--- config.mk ---
export PLATFORM = ihp-sg13g2
export DESIGN_NAME = session_ctrl_fsm
export DESIGN_NICKNAME = d
export VERILOG_FILES = /design/src/rtl/session_ctrl_fsm.sv
export SDC_FILE = /design/constraint.sdc
export NUM_CORES = 1
export LEC_CHECK = 0
export ABC_CLOCK_PERIOD_IN_PS = 1700
export CORE_MARGIN = 30
export CORE_UTILIZATION = 45
export DETAILED_ROUTE_END_ITERATION = 10
export DONT_BUFFER_PORTS = 1
export GPL_TIMING_DRIVEN = 0
export PLACE_DENSITY = 0.69
export SLEW_MARGIN = 20
export SYNTH_ARGS = -nofsm -noshare
export SYNTH_HDL_FRONTEND = slang
export SYNTH_SLANG_ARGS = --single-unit
--- constraint.sdc ---
create_clock -name clk -period 1.7 [get_ports clk]
set_input_delay 0 -clock clk [delete_from_list [all_inputs] [get_ports clk]]
set_output_delay 0 -clock clk [all_outputs]
set_load 0.05 [all_outputs]
--- src/rtl/session_ctrl_fsm.sv ---
// ---------------------------------------------------------------------------
// session_ctrl_fsm
//   Multiplayer session controller between game logic, the per-opponent
//   receivers and the handshake senders. It tracks the ACKs and
//   eliminations of NUM_OPP opponents, applies the ready/lost/win
//   timeouts and reports the final placement.
//
// Ports
//   clk             clock
//   rst_l           asynchronous active-low reset
//   player_ready    player requests a game (sampled in IDLE only)
//   player_unready  player cancels (sampled in GAME_READY only)
//   top_out         local player lost (sampled in IN_GAME only)
//   ack_received    per-opponent ACK seen by the receiver
//   opp_game_end    per-opponent "opponent lost" from the receiver
//   send_ready      drive ACK on the handshake lines
//   send_game_lost  drive GAME END on the handshake lines
//   game_active     high in every state except IDLE
//   idle/gameready/ingame/gamelost/gamewon  one-hot state flags
//   opp_alive       opponents not yet eliminated in the current game
//   placement       final rank, 1 = winner, 0 = no result
//   ready_abort     one-cycle pulse when GAME_READY times out
//
// All outputs are registered. They are decoded from the next state, so
// each flag changes in the same cycle as the state register.
//
// state      | meaning
// S_IDLE     | no session, last placement still visible
// S_READY    | sending ACK, collecting ACKs from every opponent
// S_INGAME   | game running, tracking opponent eliminations
// S_LOST     | local loss, sending GAME END until alive opponents ACK
// S_WON      | all opponents out, sending ACK for the win hold time
// ---------------------------------------------------------------------------
module session_ctrl_fsm #(
  parameter int unsigned NUM_OPP              = 1,
  parameter int unsigned READY_TIMEOUT_CYCLES = 50_000_000,
  parameter int unsigned LOST_TIMEOUT_CYCLES  = 25_000_000,
  parameter int unsigned WIN_TIMEOUT_CYCLES   = 25_000_000,
  localparam int unsigned PL_W = $clog2(NUM_OPP + 2)
) (
  input  logic               clk,
  input  logic               rst_l,
  input  logic               player_ready,
  input  logic               player_unready,
  input  logic               top_out,
  input  logic [NUM_OPP-1:0] ack_received,
  input  logic [NUM_OPP-1:0] opp_game_end,
  output logic               send_ready,
  output logic               send_game_lost,
  output logic               game_active,
  output logic               idle,
  output logic               gameready,
  output logic               ingame,
  output logic               gamelost,
  output logic               gamewon,
  output logic [NUM_OPP-1:0] opp_alive,
  output logic [PL_W-1:0]    placement,
  output logic               ready_abort
);

  localparam int unsigned MAX_RL = (READY_TIMEOUT_CYCLES > LOST_TIMEOUT_CYCLES) ?
                                   READY_TIMEOUT_CYCLES : LOST_TIMEOUT_CYCLES;
  localparam int unsigned MAX_TO = (MAX_RL > WIN_TIMEOUT_CYCLES) ? MAX_RL : WIN_TIMEOUT_CYCLES;
  localparam int unsigned CNT_W  = $clog2(MAX_TO + 1);

  // Terminal counts; a zero timeout is mapped to 0 and gated by its enable.
  localparam logic [CNT_W-1:0] READY_LAST = (READY_TIMEOUT_CYCLES == 0) ? '0 :
                                            CNT_W'(READY_TIMEOUT_CYCLES - 1);
  localparam logic [CNT_W-1:0] LOST_LAST  = (LOST_TIMEOUT_CYCLES == 0) ? '0 :
                                            CNT_W'(LOST_TIMEOUT_CYCLES - 1);
  localparam logic [CNT_W-1:0] WIN_LAST   = (WIN_TIMEOUT_CYCLES == 0) ? '0 :
                                            CNT_W'(WIN_TIMEOUT_CYCLES - 1);

  typedef enum logic [2:0] {
    S_IDLE   = 3'd0,
    S_READY  = 3'd1,
    S_INGAME = 3'd2,
    S_LOST   = 3'd3,
    S_WON    = 3'd4
  } state_t;

  state_t             state_q, state_d;
  logic [CNT_W-1:0]   cnt_q, cnt_d;
  logic [NUM_OPP-1:0] ack_mask_q, ack_mask_d;
  logic [NUM_OPP-1:0] opp_alive_q, opp_alive_d;
  logic [PL_W-1:0]    placement_q, placement_d;
  logic               ready_abort_q, ready_abort_d;
  logic               send_ready_q, send_game_lost_q, game_active_q;
  logic               idle_q, gameready_q, ingame_q, gamelost_q, gamewon_q;

  logic [NUM_OPP-1:0] acks_seen;
  logic [NUM_OPP-1:0] alive_next;

  function automatic logic [PL_W-1:0] popcount(input logic [NUM_OPP-1:0] v);
    logic [PL_W-1:0] n;
    n = '0;
    for (int i = 0; i < NUM_OPP; i++) n = n + PL_W'(v[i]);
    return n;
  endfunction

  always_comb begin
    state_d       = state_q;
    opp_alive_d   = opp_alive_q;
    placement_d   = placement_q;
    ready_abort_d = 1'b0;
    acks_seen     = ack_mask_q | ack_received;
    alive_next    = opp_alive_q & ~opp_game_end;

    case (state_q)
      S_IDLE: begin
        if (player_ready) begin
          state_d     = S_READY;
          placement_d = '0;
        end
      end
      S_READY: begin
        if (player_unready) begin
          state_d = S_IDLE;
        end else if (&acks_seen) begin
          state_d     = S_INGAME;
          opp_alive_d = '1;
        end else if ((READY_TIMEOUT_CYCLES != 0) && (cnt_q == READY_LAST)) begin
          state_d       = S_IDLE;
          ready_abort_d = 1'b1;
        end
      end
      S_INGAME: begin
        opp_alive_d = alive_next;
        // Last elimination beats a simultaneous local loss.
        if (alive_next == '0) begin
          state_d     = S_WON;
          placement_d = PL_W'(1);
        end else if (top_out) begin
          state_d     = S_LOST;
          placement_d = popcount(alive_next) + PL_W'(1);
        end
      end
      S_LOST: begin
        // Only opponents still alive at the loss have to acknowledge.
        if (((acks_seen & opp_alive_q) == opp_alive_q) ||
            ((LOST_TIMEOUT_CYCLES != 0) && (cnt_q == LOST_LAST))) begin
          state_d = S_IDLE;
        end
      end
      S_WON: begin
        if (cnt_q == WIN_LAST) state_d = S_IDLE;
      end
      default: state_d = S_IDLE;
    endcase

    if (state_d != state_q) begin
      cnt_d      = '0;
      ack_mask_d = '0;
    end else begin
      cnt_d      = (&cnt_q) ? cnt_q : cnt_q + CNT_W'(1);
      ack_mask_d = acks_seen;
    end
  end

  always_ff @(posedge clk or negedge rst_l) begin
    if (!rst_l) begin
      state_q          <= S_IDLE;
      cnt_q            <= '0;
      ack_mask_q       <= '0;
      opp_alive_q      <= '0;
      placement_q      <= '0;
      ready_abort_q    <= 1'b0;
      send_ready_q     <= 1'b0;
      send_game_lost_q <= 1'b0;
      game_active_q    <= 1'b0;
      idle_q           <= 1'b1;
      gameready_q      <= 1'b0;
      ingame_q         <= 1'b0;
      gamelost_q       <= 1'b0;
      gamewon_q        <= 1'b0;
    end else begin
      state_q          <= state_d;
      cnt_q            <= cnt_d;
      ack_mask_q       <= ack_mask_d;
      opp_alive_q      <= opp_alive_d;
      placement_q      <= placement_d;
      ready_abort_q    <= ready_abort_d;
      send_ready_q     <= (state_d == S_READY) || (state_d == S_WON);
      send_game_lost_q <= (state_d == S_LOST);
      game_active_q    <= (state_d != S_IDLE);
      idle_q           <= (state_d == S_IDLE);
      gameready_q      <= (state_d == S_READY);
      ingame_q         <= (state_d == S_INGAME);
      gamelost_q       <= (state_d == S_LOST);
      gamewon_q        <= (state_d == S_WON);
    end
  end

  assign send_ready     = send_ready_q;
  assign send_game_lost = send_game_lost_q;
  assign game_active    = game_active_q;
  assign idle           = idle_q;
  assign gameready      = gameready_q;
  assign ingame         = ingame_q;
  assign gamelost       = gamelost_q;
  assign gamewon        = gamewon_q;
  assign opp_alive      = opp_alive_q;
  assign placement      = placement_q;
  assign ready_abort    = ready_abort_q;

endmodule

==> reports/qor.yml, run 1 <==
run_status:
  status: "finished, final reports clean"
floorplan:
  num_io_pins: 19
  initial_core_util: 0.457
  n_tap_cell: 0
  rows: 24
  die_w_um: 152
  core_region_area_sq_um: 8270
  die_h_um: 152
  die_area_sq_um: 23000
power:
  p_per_area_nw_per_um2: 633
  peakVddDrop_v: 0.00596
  power_mw: 2.75
  leakagePower_nw: 268
logic_synthesis:
  ys.flop_type: "dfrbpq_1"
  synth_area_leaders: "dfrbpq_1 52%, and2_1 8.6%, xnor2_1 5.4%"
  synthesis.nets: 226
  yosys_warnings: 1
  synth_top_area_share: 0.519
  synthDistinctLibCells: 30
  ys_seq_elements: 40
  syn_area_sq_um: 3780
  avgSynthCellArea_sq_um: 17.2
  yosys.area.top_type: "dfrbpq_1"
  synth-seq-area-share: 0.519
  syn_inst: 219
clocking:
  path_clk_slew_ns: 0.04
  root_buffer: "buf_4"
  cts_htree_levels: 3
  tritoncts: "done"
  cts_buffers: 9
  clock_latency_ns: 0.23
  cts_buffer_depth: 2
  clock_sinks: 40
worst_setup_path:
  rr_startpoint: "cnt_q[0]$_DFFE_PN0P_"
  crit_path_start_kind: "flip-flop"
  crit_slowest_cell: "or4_1"
  path_cells: "nand4_1 > buf_2 > buf_1 > or2_1 > or4_1 > a21oi_1 > a221oi_1 > buf_4 > buf_8 > buf_8 > buf_4 > and2_1"
  r2r_cells: 12
  cp_num_cells: 12
  cp_max_fo: 8
  cp_top_family: "simple AND/OR/NAND/NOR gates"
  endpoint: "cnt_q[2]$_DFFE_PN0P_"
  endpoint_kind: "flip-flop"
  rrSetupSlack_ns: 0.07
  r2r_end: "cnt_q[2]$_DFFE_PN0P_"
  cp_num_buf_inv: 6
  worstPathArrival_ns: 1.75
  critical_path_required_ns: 1.81
  cp_slowest_stage_delay_ns: 0.22
  worstSetupStartpoint: "cnt_q[0]$_DFFE_PN0P_"
  critical_path_class: "flip-flop to flip-flop"
sta:
  drv_slew: 0
  worst_pin_slew_ns: 0.258
  hold_viol_final: 0
  fin_crit_ns: 1.63
  relSlewSlack: 0.897
  finalSetupViolCount: 0
  fin_crit_sh: 0.960
  skew_ns: 0.00514
  drv_fanout: 0
  clock.fmax_mhz: 613
finish:
  syn_to_final_growth_pct: 15.1
  diodes: 0
  multi_input_area_sq_um: 1690
  final_cell_mix: "36 x and2_1, 34 x dfrbpq_1, 30 x buf_1, 14 x buf_4, 14 x xnor2_1"
  final_area_sq_um: 4350
  layout-drive-gt1-share: 0.130
  final_common_cell: "and2_1"
  fin_nets: 278
  fillerInstances: 463
  seq_area_sq_um: 1970
min_path:
  min_path_type: "primary input to flip-flop"
  min_path_cells: 4
route:
  wl_per_cell_um: 24.2
  ant_nets: 0
  vias: 1680
  remaining_drc_errors: 0
  routed_wl_mm: 6.51
  drt_iter0_markers: 65
  routed_via_density: 6.25
  firstDrtPassIters: 4
job:
  cap_violations: 0
global_routing:
  grt_pass1_wl_mm: 9.86
  antenna_found_initial: 0
  overflow: 0
  grt_pass1_vias: 1654
  grtUsageTotal: 0.0378
  grt_max_degree: 41
place:
  numPortBuffers: 0
  gp_congestion: 0.503
  place_area_sq_um: 3820
  dp_hpwl_mm: 4.25
[metal layers]
metal	track usage	routed length, um	part of all wire	vias up
Metal5	0	0	0	-
Metal4	0	140	0.022	0
Metal3	0.0643	3000	0.46	22
Metal2	0.0898	3370	0.52	765
Metal1	-	-	-	893
[sequential cells by signal, indices dropped and copies added, names as in the netlist]
register,flops
placement,2
cnt_q,26
gamewon,1
game_active,1
send_ready,1
ingame,1
gameready,1
ready_abort,1
idle,1
ack_mask_q,1
gamelost,1
state_q,2
opp_alive,1
[synth_stat cells, types with 4 or more instances]
cell	count
o21ai_1	7
nand4_1	13
nor2b_1	7
and2_1	36
a21oi_1	11
nand2b_1	4
xnor2_1	14
inv_1	10
and3_1	4
nor4_1	4
dfrbpq_1	40
nand2_1	12
nand3_1	11
nor2_1	13
[kinds of logic after synthesis]
logic type / after synthesis / synth area share
AO/OA/AOI/OAI: 24 / 0.0634
flip-flops: 40 / 0.519
XOR/XNOR: 16 / 0.0615
buffers and inverters: 17 / 0.0408
AND/OR/NAND/NOR: 122 / 0.316
[worst min-delay path by stage]
stage	from	endpoint	slack [ns]
after detailed placement	rst_l	cnt_q[1]$_DFFE_PN0P_	0.12
after global placement	rst_l	cnt_q[1]$_DFFE_PN0P_	0.12
after CTS	opp_game_end	placement[0]$_DFFE_PN0P_	0.05
final	opp_game_end	placement[0]$_DFFE_PN0P_	0.07
after floorplan	rst_l	ack_mask_q$_DFF_PN0_	0.1
after global routing	opp_game_end	placement[0]$_DFFE_PN0P_	0.07
[stage by stage]
step	worst slack (ns)	setup TNS, ns	cells	hold slack [ns]	util
detailed placement	-0.286	-5.06	225	0.119	0.462
finish	0.0676	0	269	0.0671	0.525
floorplan	0.314	0	219	0.0970	-
CTS	0.0156	0	257	0.0500	0.509
global route	-0.0139	-0.0802	269	0.0672	0.525
global placement	0.101	0	219	0.120	0.457
[repair_timing]
action	4_1_cts	5_1_grt
setup endpoints to repair	26	20
endpoints found under the hold margin	45	0
setup buffers	16	10
pin swaps	4	6
hold buffers	7	0
resized for setup	7	10
[power by group]
part | internal [mW] | total [mW] | switching (mW)
Sequential | 1.49 | 1.67 | 0.184
Clock | 0.194 | 0.394 | 0.200
Combinational | 0.350 | 0.688 | 0.337
Total | 2.03 | 2.75 | 0.721
[layout make-up]
cell class              count  area share
repair buffers             41      0.0927
multi-input cells         162       0.389
clock buffers               9      0.0301
flip-flops and latches     40       0.453
plain buffers               7      0.0230
inverters                  10      0.0125
[worst min-delay path, cell delays in order]
cell     delay [ns]
nor2b_2        0.09
nor2b_1        0.07
a21oi_1        0.05
o21ai_1        0.05
Power figures use the tool's default switching activity.
==> run 2, diff against run 1 <==
Settings changed: CELL_PAD_IN_SITES_DETAIL_PLACEMENT from default to 1, CELL_PAD_IN_SITES_GLOBAL_PLACEMENT from default to 1, CORE_ASPECT_RATIO from default to 0.9, PLACE_DENSITY 0.69 to 0.81.
==> run 2 against run 1 <==
Critical endpoint is now cnt_q[1]$_DFFE_PN0P_. Count of clock-buffer cells in the layout stayed put. Combinational power down 6.7%. Largest power group unchanged. Critical path depth is 1 lower. Global-route usage up 0.42 points. Highest routed layer unchanged. Clock skew rose by 0.0024 ns. Flip-flop and latch count stayed put.
==> reports/qor.yml, run 2 (synthesized netlist as in run 1, its figures left out) <==
worst_setup_path:
  crit_path_start_kind: "flip-flop"  # unchanged
  cp_num_cells: 11  # was 12
  r2r_end: "cnt_q[1]$_DFFE_PN0P_"  # was cnt_q[2]$_DFFE_PN0P_
  crit_slowest_cell: "dfrbpq_1"  # was or4_1
  endpoint: "cnt_q[1]$_DFFE_PN0P_"  # was cnt_q[2]$_DFFE_PN0P_
  worstPathArrival_ns: 1.75  # about the same
  path_cells: "nand4_1 > buf_2 > or2_1 > or4_1 > a21oi_1 > a221oi_1 > buf_4 > buf_4 > buf_8 > buf_2 > and2_1"  # was nand4_1 > buf_2 > buf_1 > or2_1 > or4_1 > a21oi_1 > a221oi_1 > buf_4 > buf_8 > buf_8 > buf_4 > and2_1
  cp_max_fo: 8  # unchanged
  rr_startpoint: "cnt_q[18]$_DFFE_PN0P_"  # was cnt_q[0]$_DFFE_PN0P_
  r2r_cells: 11  # was 12
  critical_path_required_ns: 1.82  # was 1.81 ns
  worstSetupStartpoint: "cnt_q[18]$_DFFE_PN0P_"  # was cnt_q[0]$_DFFE_PN0P_
  endpoint_kind: "flip-flop"  # unchanged
  cp_slowest_stage_delay_ns: 0.25  # was 0.22 ns
  cp_num_buf_inv: 5  # was 6
  rrSetupSlack_ns: 0.07  # about the same
  critical_path_class: "flip-flop to flip-flop"  # unchanged
  cp_top_family: "simple AND/OR/NAND/NOR gates"  # unchanged
job:
  cap_violations: 0  # unchanged
finish:
  layout-drive-gt1-share: 0.141  # was 0.130
  diodes: 0  # unchanged
  final_cell_mix: "36 x and2_1, 34 x dfrbpq_1, 22 x buf_1, 14 x xnor2_1"  # was 36 x and2_1, 34 x dfrbpq_1, 30 x buf_1, 14 x buf_4, 14 x xnor2_1
  largest_register_ffs: 26  # unchanged
  fin_cells: 262  # was 269
  max_flop_register: "cnt_q"  # unchanged
  final_area_sq_um: 4280  # was 4350 sq um
  fin_nets: 271  # was 278
  final_common_cell: "and2_1"  # unchanged
  syn_to_final_growth_pct: 13.3  # was 15.1%
sta:
  drv_fanout: 0  # unchanged
  fin_crit_sh: 0.957  # was 0.960
  drv_slew: 0  # unchanged
  finalSetupViolCount: 0  # unchanged
  worst_pin_slew_ns: 0.277  # was 0.258 ns
  clock.fmax_mhz: 615  # was 613 MHz
  fin_crit_ns: 1.63  # about the same
  hold_viol_final: 0  # unchanged
  relSlewSlack: 0.890  # was 0.897
  skew_ns: 0.00751  # was 0.00514 ns
global_routing:
  grtUsageTotal: 0.0420  # was 0.0378
  grt_max_degree: 41  # unchanged
  antenna_found_initial: 0  # unchanged
  grt_pass1_wl_mm: 10.8  # was 9.86 mm
  grt_pass1_vias: 1712  # was 1654
  overflow: 0  # unchanged
place:
  gp_congestion: 0.489  # was 0.503
  numPortBuffers: 0  # unchanged
  place_area_sq_um: 3820  # unchanged
  dp_hpwl_mm: 4.84  # was 4.25 mm
  placedCellCount: 225  # unchanged
clocking:
  path_clk_slew_ns: 0.04  # about the same
  cts_htree_levels: 3  # unchanged
  clock_sinks: 40  # unchanged
  cts_buffers: 9  # unchanged
  root_buffer: "buf_4"  # unchanged
  clock_latency_ns: 0.23  # about the same
  tritoncts: "done"  # unchanged
  cts_buffer_depth: 2  # unchanged
power:
  p_int_mw: 1.98  # was 2.03 mW
  leakagePower_nw: 231  # was 268 nW
  p_per_area_nw_per_um2: 636  # was 633 nW/um^2
  switching_share: 0.273  # was 0.262
  power.switching_mw: 0.743  # was 0.721 mW
  clkPwrFrac: 0.148  # was 0.143
  p_seq_frac: 0.616  # was 0.607
  peakVddDrop_v: 0.00498  # was 0.00596 V
  p_comb_frac: 0.236  # was 0.250
route:
  wl_per_cell_um: 27.5  # was 24.2 um
  routed_via_density: 6.41  # was 6.25
  routed_wl_mm: 7.21  # was 6.51 mm
  ant_nets: 0  # unchanged
  firstDrtPassIters: 4  # unchanged
  drt_iter0_markers: 94  # was 65
  vias: 1679  # was 1680
  remaining_drc_errors: 0  # unchanged
floorplan:
  die_area_sq_um: 23000  # about the same
  n_tap_cell: 0  # unchanged
  core_region_area_sq_um: 7980  # was 8270 sq um
  die_w_um: 157  # was 152 um
  num_io_pins: 19  # unchanged
  rows: 22  # was 24
  die_h_um: 147  # was 152 um
  initial_core_util: 0.473  # was 0.457
run_status:
  status: "finished, final reports clean"  # unchanged
min_path:
  min_path_cells: 3  # was 4
  min_path_type: "primary input to flip-flop"  # unchanged
run 2: cell types whose count changed in the layout (fill, tap and decap cells not counted), sizes merged:
cell and delta:
buf -7
run 2: repair_timing:
| action | in CTS | in global routing |
|---|---|---|
| setup buffers | 4 | 10 |
| pin swaps | 3 | 9 |
| resized for setup | 10 | 7 |
| hold buffers | 7 | 0 |
| cloned | 0 | 0 |
| endpoints found under the setup margin | 26 | 18 |
| endpoints found under the hold margin | 46 | 0 |
run 2: metrics by stage:
step	TNS [ns]	power [mW]	hold WS (ns)	utilization	setup WS, ns
after floorplan	0	2.08	0.0970	-	0.314
after global placement	0	2.20	0.120	0.473	0.0717
after detailed placement	-5.39	2.26	0.120	0.479	-0.301
after CTS	0	2.72	0.0771	0.517	0.00856
after global routing	-0.316	2.84	0.0607	0.536	-0.0322
final	0	2.72	0.0695	0.536	0.0732
run 2: how the worst min path moves through the flow:
stage	start	endpoint	slack, ns
2_1_floorplan	rst_l	ack_mask_q$_DFF_PN0_	0.1
3_3_place_gp	rst_l	cnt_q[2]$_DFFE_PN0P_	0.12
3_5_place_dp	rst_l	cnt_q[2]$_DFFE_PN0P_	0.12
4_1_cts	player_ready	gameready$_DFF_PN0_	0.08
5_1_grt	opp_game_end	opp_alive$_DFFE_PN0P_	0.06
6_report	opp_game_end	opp_alive$_DFFE_PN0P_	0.07
run 2: layout make-up:
cell class / instances / area [sq um]
plain buffers: 7 / 105
clock buffers: 9 / 131
fillers: 520 / 3700
inverters: 10 / 56.2
multi-input cells: 162 / 1690
flip-flops and latches: 40 / 1970
repair buffers: 34 / 328
run 2: layer usage:
layer | vias up | global-route usage | wire [um]
Metal5 | - | 0 | 0
Metal2 | 776 | 0.0976 | 3770
Metal1 | 880 | - | -
Metal3 | 23 | 0.0727 | 3360
Metal4 | 0 | 0 | 79
run 2: worst register-to-register path, stage delays in order (launching register included):
cell	delay [ns]
dfrbpq_1	0.25
nand4_1	0.14
buf_2	0.12
or2_1	0.11
or4_1	0.24
a21oi_1	0.09
a221oi_1	0.09
buf_4	0.11
buf_4	0.10
buf_8	0.09
buf_2	0.11
and2_1	0.08
run 2: power by group through the flow:
stage               Sequential, mW  Combinational, mW  Clock (mW)
floorplan                     1.66              0.424           0
global placement              1.69              0.516           0
detailed placement            1.69              0.572           0
CTS                           1.68              0.628       0.412
global route                  1.69              0.702       0.441
finish                        1.68              0.642       0.401
==> run 3, diff against run 2 <==
Settings changed: GPL_TIMING_DRIVEN 0 to 1.
==> run 3 against run 2 <==
Largest cell class unchanged. Final cell count fell by 3.1%. Register-to-register slack about the same. Count of clock-buffer cells in the layout unchanged. Sequential share of layout area grew 1.5 points. Via count down 0.30%. Routed wire length decreased by 4.8%. Hold slack worse by 0.042 ns. Flip-flop and latch count unchanged.
==> reports/qor.yml, run 3 (synthesized netlist as in run 1, its figures left out) <==
finish:
  final_cell_mix: "40 x dfrbpq_1, 36 x and2_1, 25 x buf_1, 14 x xnor2_1"  # was 36 x and2_1, 34 x dfrbpq_1, 22 x buf_1, 14 x xnor2_1
  diodes: 0  # unchanged
  max_flop_register: "cnt_q"  # unchanged
  fillerInstances: 534  # was 520
  largest_register_ffs: 26  # unchanged
  syn_to_final_growth_pct: 9.08  # was 13.3%
  seq_area_sq_um: 1960  # was 1970 sq um
  layout-drive-gt1-share: 0.0748  # was 0.141
  multi_input_area_sq_um: 1670  # was 1690 sq um
  final_common_cell: "dfrbpq_1"  # was and2_1
  fin_nets: 263  # was 271
  fin_cells: 254  # was 262
run_status:
  status: "finished, final reports clean"  # unchanged
route:
  wl_metal3_mm: 3.08  # was 3.36 mm
  wirelength_metal2_mm: 3.69  # was 3.77 mm
  wl_per_cell_um: 27.0  # was 27.5 um
  ant_nets: 0  # unchanged
  route.metal4.wl_um: 102  # was 79 um
  remaining_drc_errors: 0  # unchanged
  routed_via_density: 6.59  # was 6.41
  vias: 1674  # was 1679
  routed_wl_mm: 6.87  # was 7.21 mm
  firstDrtPassIters: 4  # unchanged
  drt_iter0_markers: 101  # was 94
clocking:
  clock_sinks: 40  # unchanged
  cts_buffer_depth: 2  # unchanged
  cts_buffers: 9  # unchanged
  tritoncts: "done"  # unchanged
  clock_latency_ns: 0.23  # about the same
  cts_htree_levels: 3  # unchanged
  root_buffer: "buf_4"  # unchanged
  path_clk_slew_ns: 0.04  # about the same
power:
  leakagePower_nw: 236  # was 231 nW
  peakVddDrop_v: 0.00389  # was 0.00498 V
  p_per_area_nw_per_um2: 631  # was 636 nW/um^2
global_routing:
  grt_max_degree: 41  # unchanged
  grt_pass1_wl_mm: 10.5  # was 10.8 mm
  overflow: 0  # unchanged
  antenna_found_initial: 0  # unchanged
  grt_pass1_vias: 1700  # was 1712
  grtUsageTotal: 0.0410  # was 0.0420
sta:
  skew_ns: 0.00748  # was 0.00751 ns
  fin_crit_sh: 0.962  # was 0.957
  drv_fanout: 0  # unchanged
  drv_slew: 0  # unchanged
  fin_crit_ns: 1.64  # was 1.63 ns
  finalSetupViolCount: 0  # unchanged
  worst_pin_slew_ns: 0.419  # was 0.277 ns
  relSlewSlack: 0.833  # was 0.890
  clock.fmax_mhz: 612  # was 615 MHz
  setup_ws_ns: 0.0650  # was 0.0732 ns
  hold_viol_final: 0  # unchanged
worst_setup_path:
  r2r_end: "cnt_q[15]$_DFFE_PN0P_"  # was cnt_q[1]$_DFFE_PN0P_
  worstPathArrival_ns: 1.75  # about the same
  cp_num_buf_inv: 3  # was 5
  r2r_cells: 9  # was 11
  crit_top_cell: "buf_1"
  crit_path_start_kind: "flip-flop"  # unchanged
  cp_max_fo: 8  # unchanged
  rrSetupSlack_ns: 0.06  # was 0.07 ns
  critical_path_required_ns: 1.82  # about the same
  path_cells: "nand4_1 > buf_1 > or2_1 > or4_1 > a21oi_1 > a221oi_1 > buf_4 > buf_1 > and2_1"  # was nand4_1 > buf_2 > or2_1 > or4_1 > a21oi_1 > a221oi_1 > buf_4 > buf_4 > buf_8 > buf_2 > and2_1
  crit_slowest_cell: "or4_1"  # was dfrbpq_1
  cp_top_family: "simple AND/OR/NAND/NOR gates"  # unchanged
  rr_startpoint: "cnt_q[1]$_DFFE_PN0P_"  # was cnt_q[18]$_DFFE_PN0P_
  endpoint_kind: "flip-flop"  # unchanged
  critical_path_class: "flip-flop to flip-flop"  # unchanged
  cp_slowest_stage_delay_ns: 0.25  # about the same
place:
  gp_congestion: 0.492  # was 0.489
  post-place-ws_ns: 0.103  # was -0.301 ns
  dp_hpwl_mm: 4.87  # was 4.84 mm
  placedCellCount: 232  # was 225
  numPortBuffers: 0  # unchanged
job:
  cap_violations: 0  # unchanged
floorplan:
  num_io_pins: 19  # unchanged
  die_w_um: 157  # unchanged
  initial_core_util: 0.473  # unchanged
  rows: 22  # unchanged
  n_tap_cell: 0  # unchanged
  core_region_area_sq_um: 7980  # unchanged
  die_area_sq_um: 23000  # unchanged
  die_h_um: 147  # unchanged
min_path:
  min_path_cells: 3  # unchanged
  worstHoldEndpoint: "ack_mask_q$_DFF_PN0_"  # was opp_alive$_DFFE_PN0P_
  min_path_type: "primary input to flip-flop"  # unchanged
  hold_start: "ack_received"  # was opp_game_end
-- run 3: final cells by class --
class	instances	share of cell area
Sequential cell	40	0.476
Multi-Input combinational cell	162	0.406
Timing Repair Buffer	33	0.0731
Inverter	10	0.0132
Clock buffer	9	0.0317
-- run 3: worst max path at each step --
stage	from	cells after the start	end
2_1_floorplan	cnt_q[2]$_DFFE_PN0P_	8	cnt_q[17]$_DFFE_PN0P_
3_3_place_gp	cnt_q[1]$_DFFE_PN0P_	8	cnt_q[19]$_DFFE_PN0P_
3_5_place_dp	cnt_q[0]$_DFFE_PN0P_	9	cnt_q[1]$_DFFE_PN0P_
4_1_cts	gamewon$_DFF_PN0_	8	cnt_q[19]$_DFFE_PN0P_
5_1_grt	cnt_q[1]$_DFFE_PN0P_	9	cnt_q[15]$_DFFE_PN0P_
6_report	cnt_q[1]$_DFFE_PN0P_	9	cnt_q[15]$_DFFE_PN0P_
-- run 3: what timing repair did --
item | 4_1_cts | 5_1_grt
gates resized for setup | 0 | 1
endpoints found under the setup margin | 0 | 10
setup buffers | 0 | 2
hold endpoints to repair | 45 | 0
hold buffers | 5 | 0
-- run 3: metal layers --
layer | global-route usage | up-vias | part of all wire
Metal5 | 0 | - | 0
Metal4 | 0 | 0 | 0.015
Metal3 | 0.0650 | 31 | 0.45
Metal2 | 0.103 | 779 | 0.54
Metal1 | - | 864 | -
-- run 3: power breakdown --
part,internal (mW),switching (mW)
clock,0.194,0.212
sequential,1.48,0.166
combinational,0.214,0.334
-- run 3: through the flow --
step | hold WS [ns] | cell area (sq um) | TNS (ns) | total power [mW] | util
2_1_floorplan | 0.0970 | 3780 | 0 | 2.08 | -
5_1_grt | 0.00678 | 4120 | -0.225 | 2.72 | 0.516
6_report | 0.0277 | 4120 | 0 | 2.60 | 0.516
4_1_cts | 0.0153 | 4040 | 0 | 2.60 | 0.507
3_5_place_dp | 0.120 | 3830 | 0 | 2.17 | 0.480
3_3_place_gp | 0.122 | 3830 | 0 | 2.15 | 0.480
-- run 3: worst min-delay path: stages --
cell     delay, ns
nor2_1        0.03
buf_1         0.11
nor2b_1       0.06
